**config.mk**
```make
export PLATFORM = ihp-sg13g2
export DESIGN_NAME = param_fifo
export DESIGN_NICKNAME = d
export VERILOG_FILES = /design/src/rtl/fifo_pkg.sv /design/src/rtl/fifo_mem.sv /design/src/rtl/param_fifo.sv
export SDC_FILE = /design/constraint.sdc
export NUM_CORES = 1
export LEC_CHECK = 0
export BUFFER_PORTS_ARGS = -buffer_cell sg13g2_buf_2
export CORE_MARGIN = 20
export CORE_UTILIZATION = 33
export DETAILED_ROUTE_END_ITERATION = 7
export GPL_ROUTABILITY_DRIVEN = 0
export PLACE_DENSITY = 0.52
export REMOVE_ABC_BUFFERS = 1
export SLEW_MARGIN = 20
export SYNTH_ARGS = -nofsm -noshare
export SYNTH_HDL_FRONTEND = slang
export SYNTH_HIERARCHICAL = 1
export SYNTH_SLANG_ARGS = --single-unit
```
**constraint.sdc**
```tcl
create_clock -name clk -period 1.7 [get_ports clk]
set_input_delay 0.425 -clock clk [delete_from_list [all_inputs] [get_ports clk]]
set_output_delay 0.425 -clock clk [all_outputs]
set_load 0.03 [all_outputs]
```
**src/rtl/fifo_pkg.sv**
```systemverilog
// Shared types and helpers for the parametrised packet-parser FIFO.
package fifo_pkg;

   // Read-side behaviour: registered read or first-word-fall-through.
   typedef enum logic {
      MODE_STD  = 1'b0,
      MODE_FWFT = 1'b1
   } fifo_mode_e;

   // True when v is a non-zero power of two.
   function automatic bit is_pow2(input int unsigned v);
      return (v != 0) && ((v & (v - 1)) == 0);
   endfunction

endpackage

```
**src/rtl/fifo_mem.sv**
```systemverilog
// Simple dual-port storage array: synchronous write, asynchronous read.
// No reset; contents are only meaningful between the FIFO pointers.
module fifo_mem
   import fifo_pkg::*;
#(
   parameter int WIDTH = 32,
   parameter int DEPTH = 16,
   localparam int AW   = $clog2(DEPTH)
) (
   input  logic             clk,
   input  logic             we,
   input  logic [AW-1:0]    waddr,
   input  logic [WIDTH-1:0] wdata,
   input  logic [AW-1:0]    raddr,
   output logic [WIDTH-1:0] rdata
);

   logic [WIDTH-1:0] mem [DEPTH];

   // Write port: store one word per accepted write.
   always_ff @(posedge clk) begin
      if (we) begin
         mem[waddr] <= wdata;
      end
   end

   assign rdata = mem[raddr];

endmodule

```
**src/rtl/param_fifo.sv**
```systemverilog
// Parametrised synchronous FIFO with STD/FWFT read modes, programmable
// almost-full/almost-empty thresholds, occupancy count, synchronous flush
// and sticky overflow/underflow flags.
module param_fifo
   import fifo_pkg::*;
#(
   parameter int         WIDTH     = 32,
   parameter int         DEPTH     = 16,
   parameter fifo_mode_e MODE      = MODE_STD,
   parameter int         AF_THRESH = DEPTH - 2,
   parameter int         AE_THRESH = 2,
   localparam int        PW        = $clog2(DEPTH),
   localparam int        CW        = PW + 1
) (
   input  logic             clk,
   input  logic             rst,
   input  logic             flush,
   input  logic [WIDTH-1:0] wdata,
   input  logic             wr_en,
   output logic             full_flag,
   output logic             almost_full,
   input  logic             rd_en,
   output logic [WIDTH-1:0] rdata,
   output logic             empty_flag,
   output logic             almost_empty,
   output logic [CW-1:0]    count,
   input  logic             err_clr,
   output logic             overflow,
   output logic             underflow
);

   localparam logic [CW-1:0] DEPTH_C = CW'(DEPTH);
   localparam logic [CW-1:0] AF_C    = CW'(AF_THRESH);
   localparam logic [CW-1:0] AE_C    = CW'(AE_THRESH);

   // Elaboration-time parameter sanity checks.
   if (WIDTH < 1) begin : g_bad_width
      $error("param_fifo: WIDTH must be at least 1");
   end
   if (!is_pow2(DEPTH) || DEPTH < 4) begin : g_bad_depth
      $error("param_fifo: DEPTH must be a power of 2 and at least 4");
   end
   if (!(AE_THRESH < AF_THRESH && AF_THRESH <= DEPTH)) begin : g_bad_thresh
      $error("param_fifo: thresholds must satisfy AE_THRESH < AF_THRESH <= DEPTH");
   end

   logic [PW-1:0]    wr_ptr;
   logic [PW-1:0]    rd_ptr;
   logic [PW-1:0]    wr_ptr_nxt;
   logic [PW-1:0]    rd_ptr_nxt;
   logic [CW-1:0]    count_nxt;
   logic             wr_acc;
   logic             rd_acc;
   logic             ovf_set;
   logic             unf_set;
   logic [WIDTH-1:0] mem_rdata;

   // Flush wins over both requests; the flags below come from the registered
   // count, so a read frees a slot for writing only on the following cycle.
   assign wr_acc  = wr_en & ~full_flag  & ~flush;
   assign rd_acc  = rd_en & ~empty_flag & ~flush;
   assign ovf_set = wr_en & full_flag  & ~flush;
   assign unf_set = rd_en & empty_flag & ~flush;

   fifo_mem #(
      .WIDTH (WIDTH),
      .DEPTH (DEPTH)
   ) u_mem (
      .clk   (clk),
      .we    (wr_acc),
      .waddr (wr_ptr),
      .wdata (wdata),
      .raddr (rd_ptr),
      .rdata (mem_rdata)
   );

   // Next pointer and occupancy values.
   always_comb begin
      wr_ptr_nxt = wr_ptr;
      rd_ptr_nxt = rd_ptr;
      count_nxt  = count;
      if (flush) begin
         wr_ptr_nxt = '0;
         rd_ptr_nxt = '0;
         count_nxt  = '0;
      end else begin
         if (wr_acc) begin
            wr_ptr_nxt = wr_ptr + 1'b1;
         end
         if (rd_acc) begin
            rd_ptr_nxt = rd_ptr + 1'b1;
         end
         case ({wr_acc, rd_acc})
            2'b10:   count_nxt = count + 1'b1;
            2'b01:   count_nxt = count - 1'b1;
            default: count_nxt = count;
         endcase
      end
   end

   // Pointer, count and status-flag registers; flags track the new count.
   always_ff @(posedge clk or negedge rst) begin
      if (!rst) begin
         wr_ptr       <= '0;
         rd_ptr       <= '0;
         count        <= '0;
         empty_flag   <= 1'b1;
         almost_empty <= 1'b1;
         full_flag    <= 1'b0;
         almost_full  <= 1'b0;
      end else begin
         wr_ptr       <= wr_ptr_nxt;
         rd_ptr       <= rd_ptr_nxt;
         count        <= count_nxt;
         empty_flag   <= (count_nxt == '0);
         almost_empty <= (count_nxt <= AE_C);
         full_flag    <= (count_nxt == DEPTH_C);
         almost_full  <= (count_nxt >= AF_C);
      end
   end

   // Sticky error flags; a new error in the same cycle as err_clr survives.
   always_ff @(posedge clk or negedge rst) begin
      if (!rst) begin
         overflow  <= 1'b0;
         underflow <= 1'b0;
      end else begin
         if (ovf_set) begin
            overflow <= 1'b1;
         end else if (err_clr) begin
            overflow <= 1'b0;
         end
         if (unf_set) begin
            underflow <= 1'b1;
         end else if (err_clr) begin
            underflow <= 1'b0;
         end
      end
   end

   if (MODE == MODE_STD) begin : g_std
      logic [WIDTH-1:0] rdata_q;

      // Registered read: capture the head word on each accepted read.
      always_ff @(posedge clk or negedge rst) begin
         if (!rst) begin
            rdata_q <= '0;
         end else if (rd_acc) begin
            rdata_q <= mem_rdata;
         end
      end

      assign rdata = rdata_q;
   end else begin : g_fwft
      // Head word is presented directly; while empty the unreset array would
      // show stale data, so drive zero to keep the output defined.
      assign rdata = empty_flag ? '0 : mem_rdata;
   end

endmodule

```
==> results.py, run 1 <==
metrics = {
    "routing": {
        "ant_nets": 0,
        "avgViaCountPerCell": 5.94,
        "post_drt_wl_per_cell_um": 37.5,
        "drt_wl_total_um": 90300,
        "drtIter0Drc": 478,
        "vias": 14320,
        "drt_pre_antenna_iters": 5,
        "drc": 0,
    },
    "clock_tree": {
        "cts-root-buf": "buf_16",
        "cts_resized": 0,
        "cts_tree": "built",
        "post-cts-setup-buffers": 0,
        "htreeDepth": 4,
        "holdBufCountCts": 0,
        "worstSkewPairLatency_ns": 0.34,
        "clk_pin_slew_ns": 0.02,
        "numCtsBuffers": 88,
        "clk_path_buf_depth": 3,
        "clock_sinks": 563,
    },
    "global_route": {
        "grt_pass1_wl_um": 133000,
        "antenna_found_initial": 0,
        "overflow": 0,
        "track_usage_pct": 6.64,
        "grt_max_degree": 17,
        "grt_pass1_vias": 16406,
    },
    "timing": {
        "post-route-period-util_pct": 85.2,
        "worstMarginPinSlew_ns": 0.325,
        "fmax_mhz": 690,
        "drv_fanout": 1,
        "setup_viol": 0,
        "finalSetupTns_ns": 0,
        "skew_ns": 0.0110,
        "max_slew_margin_pct": 87.0,
        "slew_violations": 0,
        "holdWs_ns": 0.278,
        "hold_viol": 0,
        "layout_setup_ws_ns": 0.252,
        "fin_crit_ns": 1.45,
        "rsz0062_at_grt": "false",
    },
    "cells_and_area": {
        "final_common_cell": "dfrbpq_1",
        "instances_no_fill": 2409,
        "final_cell_mix": "563 x dfrbpq_1, 514 x mux2_1, 512 x tiehi, 128 x mux4_1, 122 x buf_1",
        "fin_nets": 2439,
        "syn2layout_area_growth_pct": 19.6,
        "design_area_um2": 57400,
        "drive_gt1_share_pct": 15.9,
        "antenna_cells": 0,
    },
    "floorplanning": {
        "core-area_um2": 144000,
        "rows": 100,
        "initial_core_util_pct": 33.3,
        "nWellTaps": 0,
        "dieArea_um2": 177000,
        "die_x_um": 421,
        "die_h_um": 421,
        "io_pins": 81,
    },
    "power": {
        "irDropWorstVdd_mv": 11.0,
        "power_leakage_uw": 5.86,
        "power.density_nw_per_um2": 647,
    },
    "setup_path": {
        "crit_type": "reg -> reg",
        "start_kind": "flop",
        "worstPathArrival_ns": 1.66,
        "required_ns": 1.91,
        "cp-end-kind": "flop",
        "crit_path_max_fanout": 7,
    },
    "outcome": {
        "status": "finished with violations",
        "violations": "max-fanout violations",
    },
    "logic_synthesis": {
        "ys_types": 39,
        "netlist_instances": 1639,
        "yosysWarnings": 4,
        "avgSynthCellArea_um2": 29.3,
        "syn-cell-area_um2": 48000,
        "synth_seq_area_share_pct": 57.5,
        "ys.flop_type": "dfrbpq_1",
        "ys_ff_latch": 563,
    },
    "placement": {
        "post-place-cells": 2311,
        "hpwl_um": 66200,
        "portBuffers": 80,
        "dpl_cell_area_um2": 53000,
        "post-place-ws_ns": -0.0384,
    },
    "worst_hold_path": {
        "hp-class": "in -> reg",
    },
    "run": {
        "drv_cap": 0,
    },
}
==> final cells by class <==
type	count	area (um2)
Sequential cell	563	27600
Inverter	4	21.8
Multi-Input combinational cell	881	17000
Clock buffer	98	4450
Timing Repair Buffer	351	4650
Tie cell	512	3720
Fill cell	8305	86700
==> worst max-delay path, stage by stage, from the launching register on <==
cell and delay (ns):
dfrbpq_1 0.20, nand2b_2 0.12, nor2_1 0.13, buf_4 0.14, nand3b_1 0.10, buf_1 0.12
nor3_2 0.10, buf_8 0.13, buf_2 0.12, mux2_1 0.16
==> sequential cells by signal (all words and copies together), names as in the netlist <==
register,flops
u_mem/mem,512
rdata,32
count,5
rd_ptr,4
wr_ptr,4
almost_empty,1
almost_full,1
empty_flag,1
full_flag,1
overflow,1
underflow,1
==> power breakdown <==
| group | switching, uW | internal (uW) |
|---|---|---|
| sequential | 582 | 20100 |
| combinational | 1740 | 2180 |
| clock | 4120 | 8360 |
==> worst paths after layout <==
check                               start          endpoint  slack, ns  cells past startpoint
worst max-delay path            full_flag  u_mem/mem[1][28]       0.25                      9
max in group asynchronous             rst         wr_ptr[2]       0.79                      3
worst max register to register  full_flag  u_mem/mem[1][28]       0.25                      9
worst min-delay path              err_clr         underflow       0.28                      3
worst min register to register   overflow          overflow       0.30                      2
min in group asynchronous             rst         rdata[30]       0.50                      1
==> per-layer routing <==
metal | GRT usage, % | wire length, um | up-vias
Metal1 | - | - | 7643
Metal5 | 0 | 51 | -
Metal4 | 0 | 445 | 4
Metal2 | 15.4 | 47000 | 6594
Metal3 | 11.5 | 42800 | 79
==> cells by family (layout without fill, tap and decap cells) <==
group	Yosys count	count (layout)	share of synthesized area, %
mux	673	673	30.9
flops	563	563	57.5
buf+inv	194	453	7.09
simple gates	114	114	2.29
compound gates	81	81	1.83
xor+xnor	13	13	0.393
other cells	1	512	0.0151
==> metrics by stage <==
step           util, %  total power, uW
3_5_place_dp      36.8            24900
5_1_grt           39.8            38300
4_1_cts           39.8            37400
3_3_place_gp      36.8            24800
2_1_floorplan        -            23900
6_report          39.8            37100
==> Yosys cell counts (all sizes together) (6+ instances only) <==
library cell | n | area share (%)
xnor2 | 6 | 0.18
buf | 190 | 7.0
nor2b | 7 | 0.14
nor3 | 11 | 0.31
xor2 | 7 | 0.21
nor2 | 26 | 0.46
dfrbpq | 563 | 57
o21ai | 6 | 0.11
mux2 | 545 | 21
nand2 | 39 | 0.60
mux4 | 128 | 10
a22oi | 67 | 1.5
nand3 | 6 | 0.11
Note: power is estimated with default switching activity, not from simulation.
==> inputs of run 2 (changes only) <==
- CORE_UTILIZATION: 33 -> 35
- PLACE_DENSITY: 0.52 -> 0.54
==> results.py, run 2 (synthesis gave the netlist of run 1 again) <==
metrics = {
    "setup_path": {
        "critPathTopFamily": "buffers and inverters",
        "crit_type": "reg -> reg",
        "timing.rr.start": "full_flag",
        "path_buf_inv": 4,
        "crit_path_max_fanout": 5,
        "crit_top_cell": "buf_2",
        "cpMaxStageDelayCell": "dfrbpq_1",
        "worstPathArrival_ns": 1.74,
        "cp-end-kind": "flop",
        "cp_cell_sequence": "nand2b_2 > nor2_1 > buf_2 > nand3b_1 > buf_2 > nor2_2 > buf_8 > buf_2 > mux2_1",
        "slowest_delay_ns": 0.20,
        "required_ns": 1.91,
        "start_kind": "flop",
        "critPathLaunch": "full_flag",
    },
    "power": {
        "clockPowerShare_pct": 33.8,
        "irDropWorstVdd_mv": 12.8,
        "p_int_uw": 30600,
        "power_frac_seq_pct": 55.7,
        "combPwrFrac_pct": 10.5,
        "p_sw_uw": 6430,
        "power_leakage_uw": 5.33,
        "p_sw_share_pct": 17.3,
        "power.density_nw_per_um2": 646,
    },
    "routing": {
        "avgViaCountPerCell": 5.95,
        "post_drt_wl_per_cell_um": 37.3,
        "drt_pre_antenna_iters": 4,
        "drc": 0,
        "drt_wl_total_um": 90400,
        "ant_nets": 0,
        "drtIter0Drc": 476,
        "vias": 14416,
    },
    "worst_hold_path": {
        "hp-class": "in -> reg",
        "worstHoldStart": "flush",
    },
    "floorplanning": {
        "io_pins": 81,
        "dieArea_um2": 168000,
        "die_x_um": 410,
        "rows": 97,
        "die_h_um": 410,
        "initial_core_util_pct": 35.4,
        "nWellTaps": 0,
        "core-area_um2": 136000,
    },
    "timing": {
        "skew_ns": 0.0104,
        "worstMarginPinSlew_ns": 0.387,
        "rsz0062_at_grt": "false",
        "fmax_mhz": 654,
        "post-route-period-util_pct": 90.0,
        "drv_fanout": 1,
        "layout_setup_ws_ns": 0.170,
        "max_slew_margin_pct": 84.6,
        "hold_viol": 0,
        "fin_crit_ns": 1.53,
        "finalSetupTns_ns": 0,
        "slew_violations": 0,
        "setup_viol": 0,
    },
    "clock_tree": {
        "cts_resized": 0,
        "numCtsBuffers": 88,
        "cts_tree": "built",
        "clock_sinks": 563,
        "holdBufCountCts": 0,
        "worstSkewPairLatency_ns": 0.34,
        "cts-root-buf": "buf_16",
        "clk_pin_slew_ns": 0.03,
        "post-cts-setup-buffers": 0,
        "clk_path_buf_depth": 3,
        "htreeDepth": 4,
    },
    "cells_and_area": {
        "final_common_cell": "dfrbpq_1",
        "seq_area_um2": 27600,
        "antenna_cells": 0,
        "nFillCells": 7656,
        "largest_register_ffs": 512,
        "multi_input_area_um2": 17000,
        "design_area_um2": 57400,
        "drive_gt1_share_pct": 16.2,
        "regMostFlops": "u_mem/mem",
        "final_cell_mix": "563 x dfrbpq_1, 514 x mux2_1, 512 x tiehi, 129 x buf_2, 128 x mux4_1",
        "fin_nets": 2451,
        "syn2layout_area_growth_pct": 19.7,
    },
    "global_route": {
        "track_usage_pct": 7.05,
        "grt_pass1_wl_um": 134000,
        "grt_max_degree": 17,
        "antenna_found_initial": 0,
        "overflow": 0,
        "grt_pass1_vias": 16474,
    },
    "placement": {
        "portBuffers": 80,
        "dpl_cell_area_um2": 53000,
        "hpwl_um": 65700,
        "post-place-ws_ns": -0.0748,
    },
    "outcome": {
        "status": "finished with violations",
        "violations": "max-fanout violations",
    },
    "run": {
        "drv_cap": 0,
    },
}
## run 2: changes by cell type in the layout (fill, tap and decap cells not counted), sizes merged
cell	before	now
buf	449	461
## run 2: routing by layer
metal   share of wire, %  global-route usage (%)  wire length [um]  vias to the layer above
Metal3                47                    12.2             42700                       59
Metal5            0.0077                       0                 7                        -
Metal1                 -                       -                 -                     7674
Metal4              0.65                       0               584                        3
Metal2                52                    16.4             47100                     6680
## run 2: power by group through the flow
stage / Clock (uW) / Combinational, uW / Sequential (uW)
2_1_floorplan: 0 / 2800 / 21100
3_3_place_gp: 0 / 3920 / 20800
3_5_place_dp: 0 / 3930 / 20800
4_1_cts: 12700 / 3970 / 20700
5_1_grt: 13100 / 4230 / 20800
6_report: 12500 / 3890 / 20700
## run 2: stage by stage
step                      hold slack, ns  cells  utilization (%)  power (uW)
after floorplan                    0.299   1960                -       23900
after CTS                          0.197   2421             42.3       37300
after detailed placement           0.293   2323             39.0       24800
after global routing               0.222   2421             42.3       38200
after global placement             0.286   2323             39.0       24700
final                              0.270   2421             42.3       37100
## run 2: cell type report
| type | count | share of cell area, % |
|---|---|---|
| sequential | 563 | 48.0 |
| multi-input combinational | 881 | 29.6 |
| timing repair buffer | 363 | 8.15 |
| clock buffer | 98 | 7.74 |
| tie | 512 | 6.47 |
| inverter | 4 | 0.0379 |
## run 2: final timing paths
check / endpoint / slack, ns / cells past startpoint
max: u_mem/mem[6][13] / 0.17 / 9
min in group asynchronous: rdata[0] / 0.41 / 1
min: overflow / 0.27 / 2
max reg2reg: u_mem/mem[6][13] / 0.17 / 9
max in group asynchronous: rdata[25] / 0.96 / 3
min reg2reg: overflow / 0.29 / 2
==> inputs of run 3 (changes only) <==
- CORE_UTILIZATION: 35 -> 60
- CTS_CLUSTER_SIZE: default -> 6
- PLACE_DENSITY: 0.54 -> 0.82
- clock period: 1.7 -> 1.75 ns (I/O delays scaled with it)
==> results.py, run 3 (synthesis gave the netlist of run 1 again) <==
metrics = {
    "outcome": {
        "status": "finished with violations",
        "violations": "max-fanout violations",
    },
    "cells_and_area": {
        "fin_nets": 2459,
        "drive_gt1_share_pct": 15.6,
        "multi_input_area_um2": 17000,
        "largest_register_ffs": 512,
        "final_cell_mix": "563 x dfrbpq_1, 514 x mux2_1, 512 x tiehi, 139 x buf_1, 128 x mux4_1",
        "regMostFlops": "u_mem/mem",
        "seq_area_um2": 27600,
        "final_common_cell": "dfrbpq_1",
        "instances_no_fill": 2422,
        "antenna_cells": 0,
        "nFillCells": 2870,
        "design_area_um2": 57600,
        "syn2layout_area_growth_pct": 20.0,
    },
    "worst_hold_path": {
        "whs_path_depth": 2,
        "hp-class": "in -> reg",
    },
    "timing": {
        "rsz0062_at_grt": "false",
        "drv_fanout": 1,
        "worstMarginPinSlew_ns": 0.430,
        "max_slew_margin_pct": 82.8,
        "hold_viol": 0,
        "layout_setup_ws_ns": 0.240,
        "fmax_mhz": 662,
        "slew_violations": 0,
        "finalSetupTns_ns": 0,
        "skew_ns": 0.00811,
        "post-route-period-util_pct": 86.3,
        "fin_crit_ns": 1.51,
        "setup_viol": 0,
    },
    "clock_tree": {
        "htreeDepth": 4,
        "worstSkewPairLatency_ns": 0.33,
        "clk_path_buf_depth": 3,
        "cts_tree": "built",
        "post-cts-setup-buffers": 0,
        "clock_sinks": 563,
        "cts-root-buf": "buf_16",
        "cts_resized": 0,
        "numCtsBuffers": 111,
        "clk_pin_slew_ns": 0.02,
        "holdBufCountCts": 0,
    },
    "routing": {
        "top_layer_used": "Metal5",
        "drc": 0,
        "wl_metal2_um": 46300,
        "drt_wl_total_um": 85400,
        "drt_pre_antenna_iters": 4,
        "vias": 15029,
        "metal4_length_um": 1330,
        "ant_nets": 0,
        "post_drt_wl_per_cell_um": 35.2,
        "dr_wl_metal3_um": 37700,
        "avgViaCountPerCell": 6.21,
        "drtIter0Drc": 675,
    },
    "setup_path": {
        "crit_path_max_fanout": 6,
        "required_ns": 1.95,
        "crit_type": "reg -> reg",
        "path_buf_inv": 4,
        "cp_cell_sequence": "nand2b_2 > nor2_1 > buf_2 > nand3b_1 > buf_1 > nor3_2 > buf_4 > buf_8 > mux2_2",
        "reg2reg_depth": 9,
        "critPathTopFamily": "buffers and inverters",
        "timing.rr.start": "full_flag",
        "r2r_end": "u_mem/mem[2][21]",
        "crit_cells": 9,
        "crit_end": "u_mem/mem[2][21]",
        "r2r_slack_ns": 0.24,
        "cp-end-kind": "flop",
        "cpMaxStageDelayCell": "dfrbpq_1",
        "critPathLaunch": "full_flag",
        "worstPathArrival_ns": 1.71,
        "slowest_delay_ns": 0.21,
        "start_kind": "flop",
    },
    "global_route": {
        "grt_pass1_wl_um": 128000,
        "overflow": 0,
        "grt_pass1_vias": 16516,
        "grt_max_degree": 17,
        "antenna_found_initial": 0,
        "track_usage_pct": 10.6,
    },
    "floorplanning": {
        "nWellTaps": 0,
        "rows": 74,
        "die_h_um": 323,
        "io_pins": 81,
        "die_x_um": 323,
        "core-area_um2": 78900,
        "initial_core_util_pct": 60.8,
        "dieArea_um2": 104000,
    },
    "power": {
        "power_leakage_uw": 1.85,
        "irDropWorstVdd_mv": 8.17,
        "power.density_nw_per_um2": 650,
        "finalPower_uw": 37400,
    },
    "placement": {
        "hpwl_um": 60400,
        "portBuffers": 80,
        "post-place-ws_ns": 0.00725,
        "dpl_cell_area_um2": 52500,
        "post-place-cells": 2308,
    },
    "run": {
        "drv_cap": 0,
    },
}
==> run 3: cell count changes in the layout (fill, tap and decap cells not counted), sizes merged <==
cell / previous run / this run
inv: 4 / 5
==> run 3: worst min-delay path by stage <==
stage                                start               end
after global placement            overflow          overflow
after global routing                 flush      almost_empty
final                                flush      almost_empty
after detailed placement          overflow          overflow
after floorplan           u_mem/mem[14][0]  u_mem/mem[14][0]
after CTS                            flush      almost_empty
==> run 3: routing by layer <==
| layer | global-route usage, % | vias up |
|---|---|---|
| Metal5 | 0 | - |
| Metal1 | - | 7687 |
| Metal4 | 0.0288 | 2 |
| Metal2 | 26.6 | 7106 |
| Metal3 | 16.9 | 234 |
==> run 3: cell type report <==
class | instances | area share (%)
clock buffers | 113 | 8.90
inverters | 4 | 0.0378
multi-input cells | 881 | 29.5
tie cells | 512 | 6.45
repair buffers | 348 | 7.20
flip-flops and latches | 563 | 47.9
clock inverters | 1 | 0.00945
==> run 3: report_power, final <==
group / internal [uW] / switching [uW]
Sequential: 19600 / 587
Combinational: 2070 / 1720
Clock: 9350 / 4130
==> run 3: worst reg2reg max path: stages (launching register included) <==
cell and delay [ns]:
dfrbpq_1 0.21, nand2b_2 0.14, nor2_1 0.08, buf_2 0.11, nand3b_1 0.09, buf_1 0.15
nor3_2 0.14, buf_4 0.18, buf_8 0.11, mux2_2 0.18
==> run 3: per-stage QoR <==
stage | util [%] | hold WS (ns)
after floorplan | - | 0.299
after global placement | 66.4 | 0.284
after detailed placement | 66.4 | 0.289
after CTS | 72.9 | 0.229
after global routing | 72.9 | 0.237
final | 72.9 | 0.283
